File: config.mk
export PLATFORM = ihp-sg13g2
export DESIGN_NAME = pe_packet_receiver_flat
export DESIGN_NICKNAME = d
export VERILOG_FILES = /design/src/rtl/cnn_noc_pkg.sv /design/src/rtl/pe_packet_receiver_if.sv /design/src/rtl/pe_pkt_field_decoder.sv /design/src/rtl/pe_packet_receiver.sv /design/src/flat_wrapper.sv
export SDC_FILE = /design/constraint.sdc
export NUM_CORES = 1
export LEC_CHECK = 0
export ABC_AREA = 1
export BUFFER_PORTS_ARGS = -buffer_cell sg13g2_buf_4
export CAP_MARGIN = 20
export CORE_MARGIN = 22
export CORE_UTILIZATION = 45
export CTS_CLUSTER_DIAMETER = 60
export DETAILED_ROUTE_END_ITERATION = 12
export GPL_TIMING_DRIVEN = 0
export PLACE_DENSITY = 0.73
export SLEW_MARGIN = 0
export SYNTH_ARGS = -nofsm -noshare
export SYNTH_HDL_FRONTEND = slang
export SYNTH_SLANG_ARGS = --single-unit
export TNS_END_PERCENT = 30
File: constraint.sdc
create_clock -name clk -period 1.2 [get_ports clk]
set_input_delay 0.06 -clock clk [delete_from_list [all_inputs] [get_ports clk]]
set_output_delay 0.06 -clock clk [all_outputs]
set_load 0.01 [all_outputs]
File: src/rtl/cnn_noc_pkg.sv
// cnn_noc_pkg: NoC packet field offsets, receiver state and size codes
package cnn_noc_pkg;
  localparam int DIR_LSB = 0;
  localparam int XHOP_LSB = 2;
  localparam int YHOP_LSB = 5;
  localparam int TS_BIT = 8;
  localparam int TYPE_BIT = 9;
  localparam int FROW_LSB = 10;
  localparam int DATA_LSB = 13;
  localparam int SIZE_LSB = 13;
  localparam int CONV_LSB = 15;
  localparam int IFMAP_W = 25;
  localparam int ACK_TYPE_BIT = 0;
  localparam int ACK_NODE_LSB = 1;
  typedef enum logic [1:0] {LOAD, START, BUSY, ACK} rx_state_t;
  typedef enum logic [1:0] {SZ3, SZ4, SZ5, SZ_BAD} size_code_t;
  function automatic logic [4:0] size_mask(size_code_t s);
    return s == SZ3 ? 5'b00111 : s == SZ4 ? 5'b01111 : s == SZ5 ? 5'b11111 : 5'b00000;
  endfunction
endpackage

File: src/rtl/pe_packet_receiver_if.sv
// pe_packet_receiver_if: router-side packet input and ack output handshakes
interface pe_packet_receiver_if #(parameter int FILTER_WIDTH = 8);
  logic in_valid;
  logic in_ready;
  logic [5*FILTER_WIDTH+12:0] in_pkt;
  logic ack_valid;
  logic ack_ready;
  logic [5*FILTER_WIDTH+4:0] ack_pkt;
  modport master (output in_valid, in_pkt, ack_ready, input in_ready, ack_valid, ack_pkt);
  modport slave (input in_valid, in_pkt, ack_ready, output in_ready, ack_valid, ack_pkt);
endinterface

File: src/rtl/pe_pkt_field_decoder.sv
// pe_pkt_field_decoder: splits a NoC packet into typed fields and flags zero remaining hops
module pe_pkt_field_decoder
  import cnn_noc_pkg::*;
#(
  parameter int FILTER_WIDTH = 8
) (
  input  logic [5*FILTER_WIDTH+12:0] pkt,
  output logic [5*FILTER_WIDTH-1:0] data,
  output logic [2:0] frow,
  output logic is_filter,
  output logic ts,
  output logic hop_ok,
  output logic [IFMAP_W-1:0] ifmap,
  output logic [5*FILTER_WIDTH-28:0] conv_loc,
  output size_code_t size
);
  localparam int IN_W = 5*FILTER_WIDTH + 13;
  logic [1:0] unused_dir;
  assign unused_dir = pkt[DIR_LSB +: 2];
  assign data = pkt[IN_W-1:DATA_LSB];
  assign frow = pkt[FROW_LSB +: 3];
  assign is_filter = pkt[TYPE_BIT];
  assign ts = pkt[TS_BIT];
  assign hop_ok = pkt[XHOP_LSB +: 3] == 3'd0 && pkt[YHOP_LSB +: 3] == 3'd0;
  assign ifmap = pkt[IN_W-1 -: IFMAP_W];
  assign conv_loc = pkt[IN_W-26:CONV_LSB];
  assign size = size_code_t'(pkt[SIZE_LSB +: 2]);
endmodule

File: src/rtl/pe_packet_receiver.sv
// pe_packet_receiver: PE NoC endpoint collecting filter rows, launching conv jobs and returning acks.
// Define PE_RX_STATS_EN to add saturating stat_filt/stat_ifmap/stat_drop counters.
module pe_packet_receiver
  import cnn_noc_pkg::*;
#(
  parameter int FILTER_WIDTH = 8,
  parameter int PE_NODE = 0
) (
  input  logic clk,
  input  logic rst,
  pe_packet_receiver_if.slave bus,
  output logic [25*FILTER_WIDTH-1:0] pe_filter,
  output logic [IFMAP_W-1:0] pe_ifmap,
  output logic [5*FILTER_WIDTH-28:0] pe_conv_loc,
  output logic [1:0] pe_size,
  output logic pe_timestep,
  output logic pe_start,
  input  logic pe_done,
  output logic err_hop,
  output logic err_filter
`ifdef PE_RX_STATS_EN
  ,
  output logic [15:0] stat_filt,
  output logic [15:0] stat_ifmap,
  output logic [15:0] stat_drop
`endif
);
  localparam int RW = 5*FILTER_WIDTH;
  localparam int ACK_W = RW + 5;
  localparam logic [ACK_W-1:0] ACK_PKT = (ACK_W'(PE_NODE % 16) << ACK_NODE_LSB) & ~(ACK_W'(1) << ACK_TYPE_BIT);
  rx_state_t state, state_nx;
  logic live, stale, acc, row_ok, job_ok, filt_pkt, filt_wr, job_go;
  logic [4:0] mask, need;
  logic [RW-1:0] data;
  logic [2:0] frow;
  logic is_filter, ts, hop_ok;
  logic [IFMAP_W-1:0] ifmap;
  logic [RW-28:0] conv_loc;
  size_code_t size;
  pe_pkt_field_decoder #(.FILTER_WIDTH(FILTER_WIDTH)) u_dec (
    .pkt(bus.in_pkt), .data, .frow, .is_filter, .ts, .hop_ok, .ifmap, .conv_loc, .size
  );
  // live holds in_ready low for the first cycle after reset release
  assign bus.in_ready = live && state == LOAD;
  assign bus.ack_valid = state == ACK;
  assign bus.ack_pkt = bus.ack_valid ? ACK_PKT : '0;
  assign pe_start = state == START;
  always_comb begin
    acc = bus.in_valid && bus.in_ready;
    need = size_mask(size);
    row_ok = frow < 3'd5;
    job_ok = size != SZ_BAD && (mask & need) == need;
    filt_pkt = acc && hop_ok && is_filter;
    filt_wr = filt_pkt && row_ok;
    job_go = acc && hop_ok && !is_filter && job_ok;
    state_nx = state == LOAD ? (job_go ? START : LOAD) :
               state == START ? BUSY :
               state == BUSY ? (pe_done ? ACK : BUSY) :
               (bus.ack_ready ? LOAD : ACK);
  end
  always_ff @(posedge clk) begin
    if (rst) state <= LOAD;
    else state <= state_nx;
  end
  // a stale filter stays usable until the first new filter row replaces the whole set
  always_ff @(posedge clk) begin
    if (rst) begin
      live <= 1'b0;
      stale <= 1'b0;
      mask <= '0;
      pe_filter <= '0;
      pe_ifmap <= '0;
      pe_conv_loc <= '0;
      pe_size <= '0;
      pe_timestep <= 1'b0;
      err_hop <= 1'b0;
      err_filter <= 1'b0;
    end else begin
      live <= 1'b1;
      err_hop <= acc && !hop_ok;
      err_filter <= acc && hop_ok && !filt_wr && !job_go;
      if (pe_start) stale <= 1'b1;
      if (filt_pkt) begin
        stale <= 1'b0;
        mask <= (stale ? 5'd0 : mask) | (row_ok ? 5'd1 << frow : 5'd0);
      end
      if (filt_wr) pe_filter[int'(frow)*RW +: RW] <= data;
      if (job_go) begin
        pe_ifmap <= ifmap;
        pe_conv_loc <= conv_loc;
        pe_size <= size;
        pe_timestep <= ts;
      end
    end
  end
`ifdef PE_RX_STATS_EN
  always_ff @(posedge clk) begin
    if (rst) begin
      stat_filt <= '0;
      stat_ifmap <= '0;
      stat_drop <= '0;
    end else begin
      if (filt_wr && ~&stat_filt) stat_filt <= stat_filt + 16'd1;
      if (job_go && ~&stat_ifmap) stat_ifmap <= stat_ifmap + 16'd1;
      if (acc && !filt_wr && !job_go && ~&stat_drop) stat_drop <= stat_drop + 16'd1;
    end
  end
`endif
endmodule

File: src/flat_wrapper.sv
// flat-port wrapper written by rule: the top's interface ports become plain ports
module pe_packet_receiver_flat import cnn_noc_pkg::*;
#(
  parameter int FILTER_WIDTH = 8,
  parameter int PE_NODE = 0
)
  (clk, rst, pe_filter, pe_ifmap, pe_conv_loc, pe_size, pe_timestep, pe_start, pe_done, err_hop, err_filter, bus_in_valid, bus_in_pkt, bus_ack_ready, bus_in_ready, bus_ack_valid, bus_ack_pkt);
  pe_packet_receiver_if #(.FILTER_WIDTH(FILTER_WIDTH)) bus_i ();
  input  logic clk;
  input  logic rst;
  output logic [25*FILTER_WIDTH-1:0] pe_filter;
  output logic [IFMAP_W-1:0] pe_ifmap;
  output logic [5*FILTER_WIDTH-28:0] pe_conv_loc;
  output logic [1:0] pe_size;
  output logic pe_timestep;
  output logic pe_start;
  input  logic pe_done;
  output logic err_hop;
  output logic err_filter;
  input wire logic [$bits(bus_i.in_valid)-1:0] bus_in_valid;
  input wire logic [$bits(bus_i.in_pkt)-1:0] bus_in_pkt;
  input wire logic [$bits(bus_i.ack_ready)-1:0] bus_ack_ready;
  output wire logic [$bits(bus_i.in_ready)-1:0] bus_in_ready;
  output wire logic [$bits(bus_i.ack_valid)-1:0] bus_ack_valid;
  output wire logic [$bits(bus_i.ack_pkt)-1:0] bus_ack_pkt;
  assign bus_i.in_valid = bus_in_valid;
  assign bus_i.in_pkt = bus_in_pkt;
  assign bus_i.ack_ready = bus_ack_ready;
  assign bus_in_ready = bus_i.in_ready;
  assign bus_ack_valid = bus_i.ack_valid;
  assign bus_ack_pkt = bus_i.ack_pkt;
  pe_packet_receiver #(.FILTER_WIDTH(FILTER_WIDTH), .PE_NODE(PE_NODE)) u_core (.clk(clk), .rst(rst), .bus(bus_i), .pe_filter(pe_filter), .pe_ifmap(pe_ifmap), .pe_conv_loc(pe_conv_loc), .pe_size(pe_size), .pe_timestep(pe_timestep), .pe_start(pe_start), .pe_done(pe_done), .err_hop(err_hop), .err_filter(err_filter));
endmodule
==> results of run 1 <==
==> flip-flops by register name, indices dropped and copies added, names as in the netlist <==
register,flops
u_core.pe_conv_loc,13
u_core.pe_filter,200
u_core.pe_timestep,1
u_core.stale,1
u_core.mask,5
u_core.live,1
u_core.pe_size,2
u_core.pe_ifmap,25
u_core.err_hop,1
u_core.err_filter,1
u_core.state,2
==> cells by family (layout without fill, tap and decap cells) <==
logic type | count (synthesis) | after routing | synth area share
compound gates | 56 | 56 | 0.0217
xor+xnor | 2 | 2 | 0.00123
buf+inv | 208 | 740 | 0.0750
flops | 252 | 252 | 0.523
other cells | 2 | 297 | 0.000615
simple gates | 1134 | 1134 | 0.379
==> final timing paths <==
kind                            slack, ps            startpoint                   end  cells after the start
worst max-delay path                 -200       u_core.state[0]   u_core.pe_ifmap[19]                     12
worst min-delay path                   50               pe_done       u_core.state[0]                      4
worst max register to register       -200       u_core.state[0]   u_core.pe_ifmap[19]                     12
worst min register to register        300  u_core.pe_filter[43]  u_core.pe_filter[43]                      2
==> repair_timing <==
action | in CTS | in global routing
endpoints found under the setup margin | 248 | 241
pin swaps | 83 | 70
setup buffers | 53 | 10
gates resized for setup | 406 | 187
hold buffers | 34 | 1
hold endpoints to repair | 66 | 1
==> layer usage <==
layer / GRT usage / up-vias / part of all wire
Metal4: 0.00621 / 20 / 0.067
Metal3: 0.216 / 707 / 0.44
Metal5: 0 / - / 0.0023
Metal2: 0.337 / 6525 / 0.49
Metal1: - / 6697 / -
==> critical path: stages (launching register included) <==
cell and delay [ps]:
dfrbpq_2 180, nor2_2 60, nand3_1 80, buf_4 100, nor2_2 110, buf_1 110, nand2_1 60, buf_4 120
inv_4 60, buf_2 100, buf_4 120, nor2_1 50, nor3_1 100
==> power groups by stage <==
stage / sequential [µW] / clock (µW) / combinational [µW]
after detailed placement: 11500 / 0 / 1180
after CTS: 11400 / 8420 / 1320
after global routing: 11400 / 8740 / 1550
final: 11400 / 8440 / 1450
after floorplan: 11500 / 0 / 679
after global placement: 11500 / 0 / 1120
==> per-stage QoR <==
stage	setup WS [ps]	total power, µW
after detailed placement	-700	12700
after global placement	-348	12600
after global routing	-246	21700
final	-199	21300
after floorplan	80.6	12200
after CTS	-145	21100
==> cell type report <==
cell class / count / area, µm² / share of cell area
plain buffers: 157 / 2250 / 0.0597
clock buffers: 51 / 2120 / 0.0562
clock inverters: 10 / 68.9 / 0.00183
inverters: 47 / 265 / 0.00703
multi-input cells: 1192 / 10900 / 0.289
flip-flops and latches: 252 / 12300 / 0.328
tie cells: 297 / 2160 / 0.0572
repair buffers: 475 / 7590 / 0.201
==> cells in the final DEF (no fill, tap or decap), types with 2 or more instances in the layout <==
cell and instances:
buf_8 46, nor4_1 6, inv_4 2, buf_1 157, buf_16 94, dfrbpq_2 2, nand2_1 295, tiehi 252
o21ai_1 3, nand2_2 59, nor3_1 83, nor2b_2 31, nand3_1 55, nor2_2 127, nor2b_1 33, a21oi_1 18
dlygate4sd3_1 35, and2_1 7, nor3_2 65, nand2b_1 81, buf_2 37, buf_4 314, inv_2 7, inv_1 48
a21oi_2 34, dfrbpq_1 250, nor2_1 291, tielo 45
==> impl_metrics.json, run 1 <==
{
  "vias": 13949,
  "synth-seq-cells": 252,
  "routed_via_density": 5.62,
  "grt_pass1_vias": 13487,
  "clock_latency_ps": 310,
  "cts.htree.levels": 3,
  "overflow": 0,
  "drv_fanout": 0,
  "pin_count": 349,
  "fmax_mhz": 715,
  "synthCells": 1654,
  "cp.required_ps": 1370,
  "violations": "negative setup slack",
  "fin_area_um2": 37700,
  "hold_violations": 0,
  "hold_path_class": "input port to flip-flop",
  "combPwrFrac": 0.068,
  "placed_cell_area_um2": 30700,
  "fillers": 2165,
  "crit_path_end_kind": "flip-flop",
  "slew_headroom": 0.856,
  "synth_area_um2": 23600,
  "cts_tree": "done",
  "clockBufferDepth": 3,
  "drive_above_1_share": 0.330,
  "rows": 60,
  "grt_setup_unrepaired": "true",
  "status": "complete, but fails checks",
  "p_clk_frac": 0.397,
  "pwr_density_cell_nw_per_um2": 565,
  "swShare": 0.177,
  "grt_start_max_net_pins": 9,
  "wl_metal2_um": 40000,
  "core_area_um2": 51900,
  "fin_tns_setup_ps": -30260,
  "diodes": 0,
  "clkTransAtPathRegs_ps": 30,
  "nWellTaps": 0,
  "dieArea_um2": 74600,
  "initial_core_util": 0.455,
  "cap_violations": 0,
  "fin_cells": 2481,
  "grt_use_total": 0.136,
  "drtPass1Iterations": 5,
  "ys.flop_type": "dfrbpq_1",
  "synth-seq-area-share": 0.523,
  "antenna_found_initial": 0,
  "cp_data_arrival_time_ps": 1570,
  "die_x_um": 273,
  "synth_area_leader_cell": "dfrbpq_1",
  "grt_first_pass_wirelength_um": 111000,
  "maxSlewViolCount": 0,
  "drtIter0Drc": 1057,
  "ir_drop_v": 0.0221,
  "period_share": 1.17,
  "dp.cells": 2339,
  "synth_commonest_cells": "nor2_1 (414), nand2_1 (351), dfrbpq_1 (252)",
  "place.gp.congestion": 0.601,
  "tightest_slew_ps": 361,
  "wl_um": 80800,
  "port-buffer-count": 289,
  "wl_per_cell_um": 32.6,
  "fin_ws_ps": -199,
  "dr_wl_metal3_um": 35200,
  "drtAntennaViolNets": 0,
  "avgSynthCellArea_um2": 14.3,
  "intPower_uw": 17500,
  "place_hpwl_um": 61100,
  "route.detailed.drc": 0,
  "ys_top_cells_by_area": "dfrbpq_1 (52%), nor2_1 (13%), nand2_1 (11%), nor3_1 (5.6%), nand2b_1 (3.1%)",
  "setup_violations": 241,
  "cts_root_buf": "buf_8",
  "fin_nets": 2524,
  "ys_warn_count": 1,
  "metal4_length_um": 5450,
  "yosysTopAreaCellShare": 0.523,
  "synth_cell_types": 27,
  "p_seq_frac": 0.535,
  "finalCriticalPeriod_ps": 1400,
  "numClockSinks": 252,
  "worst_hold_slack_ps": 54.1,
  "p_leak_uw": 1.28,
  "utilization": 0.726,
  "critical_path_class": "flip-flop to flip-flop",
  "synth_most_common_cell": "nor2_1",
  "dieHeight_um": 273,
  "cp-start-kind": "flip-flop",
  "worst_clock_skew_ps": 6.87,
  "cp_max_fo": 8,
  "p_sw_uw": 3770,
  "syn2layout_area_growth_pct": 59.6,
  "cts_buffers": 44
}
Note: power is estimated with default switching activity, not from simulation.
==> run 2: changes to the inputs <==
--- a/config.mk
+++ b/config.mk
@@ -13,7 +13,7 @@
 export CTS_CLUSTER_DIAMETER = 60
 export DETAILED_ROUTE_END_ITERATION = 12
 export GPL_TIMING_DRIVEN = 0
-export PLACE_DENSITY = 0.73
+export PLACE_DENSITY = 0.74
 export SLEW_MARGIN = 0
 export SYNTH_ARGS = -nofsm -noshare
 export SYNTH_HDL_FRONTEND = slang
==> run 2 against run 1 <==
The run still ends with negative setup slack unresolved; register-to-register slack worse by 50 ps; sequential power hardly changed; via count increased by 0.62%; first-iteration DRC count rose by 1.5%; critical path type is now input port to flip-flop.
==> impl_metrics.json, run 2 (synthesized netlist as in run 1, its figures left out) <==
{
  "grt_first_pass_wirelength_um": 111000,
  "maxSlewViolCount": 0,
  "min_to": "u_core.state[0]",
  "grt_start_max_net_pins": 9,
  "worst_hold_slack_ps": 35.0,
  "max_flop_register": "u_core.pe_filter",
  "clock_latency_ps": 310,
  "r2r-start": "u_core.state[0]",
  "dp.cells": 2339,
  "drtAntennaViolNets": 0,
  "layout_common_cells": "buf_4 (319), nand2_1 (313), nor2_1 (312)",
  "clockBufferDepth": 3,
  "drive_above_1_share": 0.301,
  "period_share": 1.22,
  "crit_path_end_kind": "flip-flop",
  "cp_max_fo": 8,
  "r2r_setup_slack_ps": -250,
  "fin_nets": 2528,
  "drv_fanout": 0,
  "routed_via_density": 5.65,
  "largest_reg_flops": 200,
  "die_x_um": 273,
  "hold_depth": 4,
  "diodes": 0,
  "nWellTaps": 0,
  "status": "complete, but fails checks",
  "cts.htree.levels": 3,
  "fmax_mhz": 680,
  "reg2reg_depth": 13,
  "violations": "negative setup slack",
  "cap_violations": 0,
  "cp.required_ps": 1380,
  "p_leak_uw": 1.29,
  "fillers": 2239,
  "dieHeight_um": 273,
  "vias": 14036,
  "worstReg2RegEnd": "u_core.pe_filter[188]",
  "wl_um": 80700,
  "tightest_slew_ps": 347,
  "pwr_density_cell_nw_per_um2": 575,
  "setup_violations": 244,
  "rows": 60,
  "port-buffer-count": 289,
  "drtPass1Iterations": 5,
  "fin_ws_ps": -270,
  "cp-start-kind": "input port",
  "worst_clock_skew_ps": 14.4,
  "grt_pass1_vias": 13655,
  "critical_path_class": "input port to flip-flop",
  "syn2layout_area_growth_pct": 57.5,
  "utilization": 0.716,
  "multi_input_area_um2": 10500,
  "cts_buffers": 44,
  "clkTransAtPathRegs_ps": 30,
  "hold_path_class": "input port to flip-flop",
  "grt_setup_unrepaired": "true",
  "place.gp.congestion": 0.596,
  "wl_per_cell_um": 32.5,
  "power_uw": 21400,
  "antenna_found_initial": 0,
  "cts_root_buf": "buf_8",
  "finalCriticalPeriod_ps": 1470,
  "place_hpwl_um": 61400,
  "cp_data_arrival_time_ps": 1650,
  "pin_count": 349,
  "numClockSinks": 252,
  "grt_use_total": 0.136,
  "slew_headroom": 0.862,
  "drtIter0Drc": 1073,
  "final_common_cell": "buf_4",
  "dieArea_um2": 74600,
  "seqCellArea_um2": 12300,
  "initial_core_util": 0.455,
  "core_area_um2": 51900,
  "route.detailed.drc": 0,
  "ir_drop_v": 0.0317,
  "overflow": 0,
  "reg_top3": "u_core.pe_filter x200, u_core.pe_ifmap x25, u_core.pe_conv_loc x13",
  "place_ws_ps": -678,
  "fin_cells": 2485,
  "hold_violations": 0,
  "cts_tree": "done",
  "hold_start": "pe_done"
}
-- run 2: worst max path at each step --
stage / from / endpoint / depth (start not counted)
3_5_place_dp: u_core.state[1] / u_core.pe_filter[103] / 11
2_1_floorplan: u_core.state[1] / u_core.pe_filter[180] / 9
3_3_place_gp: u_core.state[1] / u_core.pe_filter[103] / 8
4_1_cts: u_core.state[0] / u_core.pe_filter[180] / 14
6_report: bus_in_pkt[11] / u_core.pe_filter[188] / 12
5_1_grt: u_core.state[0] / u_core.pe_filter[17] / 12
-- run 2: through the flow --
step	cell area [µm²]	setup TNS [ps]
floorplan	25700	0
global placement	29900	-51580
detailed placement	30700	-116120
CTS	36200	-28800
global route	37200	-56150
finish	37200	-40060
-- run 2: what timing repair did --
action,CTS,global route
gates cloned,0,0
pin swaps,84,41
hold buffers,34,0
hold endpoints to repair,66,0
endpoints found under the setup margin,248,245
setup buffers,48,13
resized for setup,338,163
-- run 2: cell type report --
type / count / area share
plain buffers: 160 / 0.0592
clock inverters: 8 / 0.00137
tie cells: 297 / 0.0580
inverters: 47 / 0.00713
clock buffers: 53 / 0.0582
repair buffers: 476 / 0.201
flip-flops and latches: 252 / 0.332
multi-input cells: 1192 / 0.283
-- run 2: critical path, cell delays in order --
cell and delay (ps):
buf_4 80, buf_2 90, buf_2 130, nand3_1 170, nand3_1 90, buf_4 110
buf_1 170, buf_4 160, buf_2 130, nand3_1 210, a21oi_1 160, nor2_1 80
-- run 2: power by group --
part,internal (µW),switching (µW)
Sequential,11400,1.60
Clock,5760,2780
Combinational,480,958
Total,17600,3740
-- run 2: layer usage --
layer	share of wire	vias up	track usage	wire, µm
Metal2	0.49	6559	0.337	39500
Metal3	0.42	740	0.210	34000
Metal1	-	6686	-	-
Metal4	0.080	51	0.0104	6460
Metal5	0.0085	-	0.00257	685
==> run 3: changes to the inputs <==
--- a/config.mk
+++ b/config.mk
@@ -18,4 +18,3 @@
 export SYNTH_ARGS = -nofsm -noshare
 export SYNTH_HDL_FRONTEND = slang
 export SYNTH_SLANG_ARGS = --single-unit
-export TNS_END_PERCENT = 30
==> run 3 against run 2 <==
The run still ends with negative setup slack unresolved; sequential power is essentially flat; fmax shrank 2.5%; sequential cell count is the same; cell count grew 0.89%; design area grew 8.2%; die area is the same; global-route usage grew 0.62 points; clock skew shrank 3.3 ps; worst setup slack lost 38 ps; largest cell class unchanged.
==> impl_metrics.json, run 3 (synthesized netlist as in run 1, its figures left out) <==
{
  "fin_ws_ps": -308,
  "hold_violations": 0,
  "worstReg2RegEnd": "u_core.pe_filter[177]",
  "cp.required_ps": 1390,
  "period_share": 1.26,
  "rows": 60,
  "hold_path_class": "input port to flip-flop",
  "cp-start-kind": "input port",
  "crit_path_end_kind": "flip-flop",
  "place.gp.congestion": 0.596,
  "final_common_cell": "buf_4",
  "setup_violations": 247,
  "dieHeight_um": 273,
  "cp_common_cell": "buf_2",
  "port-buffer-count": 289,
  "pwr_density_cell_nw_per_um2": 536,
  "nWellTaps": 0,
  "wl_um": 89100,
  "maxSlewViolCount": 0,
  "cts_root_buf": "buf_8",
  "clockBufferDepth": 3,
  "grt_setup_unrepaired": "true",
  "slowest_stage": "nand2_1",
  "slew_headroom": 0.853,
  "cts_tree": "done",
  "routed_via_density": 5.86,
  "violations": "negative setup slack",
  "status": "complete, but fails checks",
  "fillers": 1846,
  "fmax_mhz": 663,
  "cp_data_arrival_time_ps": 1690,
  "critical_path.startpoint": "bus_in_pkt[11]",
  "worst_hold_slack_ps": 40.9,
  "drtIter0Drc": 1300,
  "cts.htree.levels": 3,
  "p_leak_uw": 1.21,
  "multi_input_area_um2": 11600,
  "grt_start_max_net_pins": 9,
  "cts_buffers": 44,
  "crit_chain": "buf_4, buf_2, buf_2, xor2_1, buf_2, buf_1, buf_4, buf_2, nand3_1, nand3_1, nand2_1, nor2_1, nor2_1",
  "place_ws_ps": -678,
  "fin_nets": 2550,
  "reg2reg_depth": 14,
  "clkTransAtPathRegs_ps": 30,
  "diodes": 0,
  "reg_top3": "u_core.pe_filter x200, u_core.pe_ifmap x25, u_core.pe_conv_loc x13",
  "place_hpwl_um": 61400,
  "cap_violations": 0,
  "dieArea_um2": 74600,
  "critical_path_class": "input port to flip-flop",
  "initial_core_util": 0.455,
  "cp_max_fo": 8,
  "grt_first_pass_wirelength_um": 116000,
  "pin_count": 349,
  "finalCriticalPeriod_ps": 1510,
  "tightest_slew_ps": 369,
  "numClockSinks": 252,
  "drive_above_1_share": 0.396,
  "core_area_um2": 51900,
  "syn2layout_area_growth_pct": 70.3,
  "overflow": 0,
  "seqCellArea_um2": 12300,
  "crit_end": "u_core.pe_filter[174]",
  "worst_clock_skew_ps": 11.0,
  "hold_depth": 4,
  "grt_use_total": 0.142,
  "drtPass1Iterations": 5,
  "drtAntennaViolNets": 0,
  "clock_latency_ps": 310,
  "layout_common_cells": "buf_4 (303), nand2_1 (299), tiehi (252)",
  "drv_fanout": 0,
  "vias": 14683,
  "die_x_um": 273,
  "antenna_found_initial": 0,
  "largest_reg_flops": 200,
  "cpPeakStageDelay_ps": 190,
  "route.detailed.drc": 0,
  "ir_drop_v": 0.0119,
  "wl_per_cell_um": 35.5,
  "r2r-start": "u_core.state[1]",
  "r2r_setup_slack_ps": -260,
  "grt_pass1_vias": 13979,
  "max_flop_register": "u_core.pe_filter"
}
-- run 3: metrics by stage --
step,instances,TNS (ps),cell area (µm²),util,power (µW)
global route,2507,-55750,40200,0.774,21900
floorplan,1949,0,25700,-,12200
finish,2507,-41600,40200,0.774,21500
CTS,2493,-29680,38300,0.737,21300
global placement,2238,-51580,29900,0.577,12600
detailed placement,2339,-116120,30700,0.591,12700
-- run 3: worst max-delay path: cells and delay by family --
family	cells	cell delay [ps]
simple gates	5	580
buf+inv	7	880
xor+xnor	1	150
-- run 3: per-layer routing --
layer   routed length (µm)  vias up  global-route usage
Metal1                   -     6741                   -
Metal2               42600     6826               0.357
Metal3               35900     1067               0.213
Metal4               10100       49              0.0149
Metal5                 489        -             0.00215
-- run 3: layout make-up --
| class | count | area share |
|---|---|---|
| clock buffer | 53 | 0.0538 |
| buffer | 155 | 0.0673 |
| sequential | 252 | 0.307 |
| inverter | 47 | 0.00717 |
| multi-input combinational | 1192 | 0.288 |
| timing repair buffer | 503 | 0.222 |
| tie | 297 | 0.0536 |
| clock inverter | 8 | 0.00126 |
-- run 3: worst min path at each step --
stage / startpoint / to
final: pe_done / u_core.state[0]
after global routing: pe_done / u_core.state[0]
after CTS: bus_in_pkt[9] / u_core.err_filter
after detailed placement: bus_in_pkt[8] / u_core.pe_timestep
after global placement: bus_in_pkt[8] / u_core.pe_timestep
after floorplan: bus_in_pkt[23] / u_core.pe_filter[10]
-- run 3: where the power goes --
part / internal (µW) / switching [µW] / total (µW)
logic: 499 / 1060 / 1560
clock network: 5760 / 2830 / 8590
registers: 11400 / 1.69 / 11400
total: 17600 / 3900 / 21500
-- run 3: timing repair --
| action | CTS | global route |
|---|---|---|
| hold buffers | 34 | 0 |
| pin swaps | 134 | 109 |
| resized for setup | 570 | 275 |
| setup buffers | 68 | 23 |
| endpoints found under the setup margin | 248 | 248 |
| hold endpoints to repair | 66 | 0 |
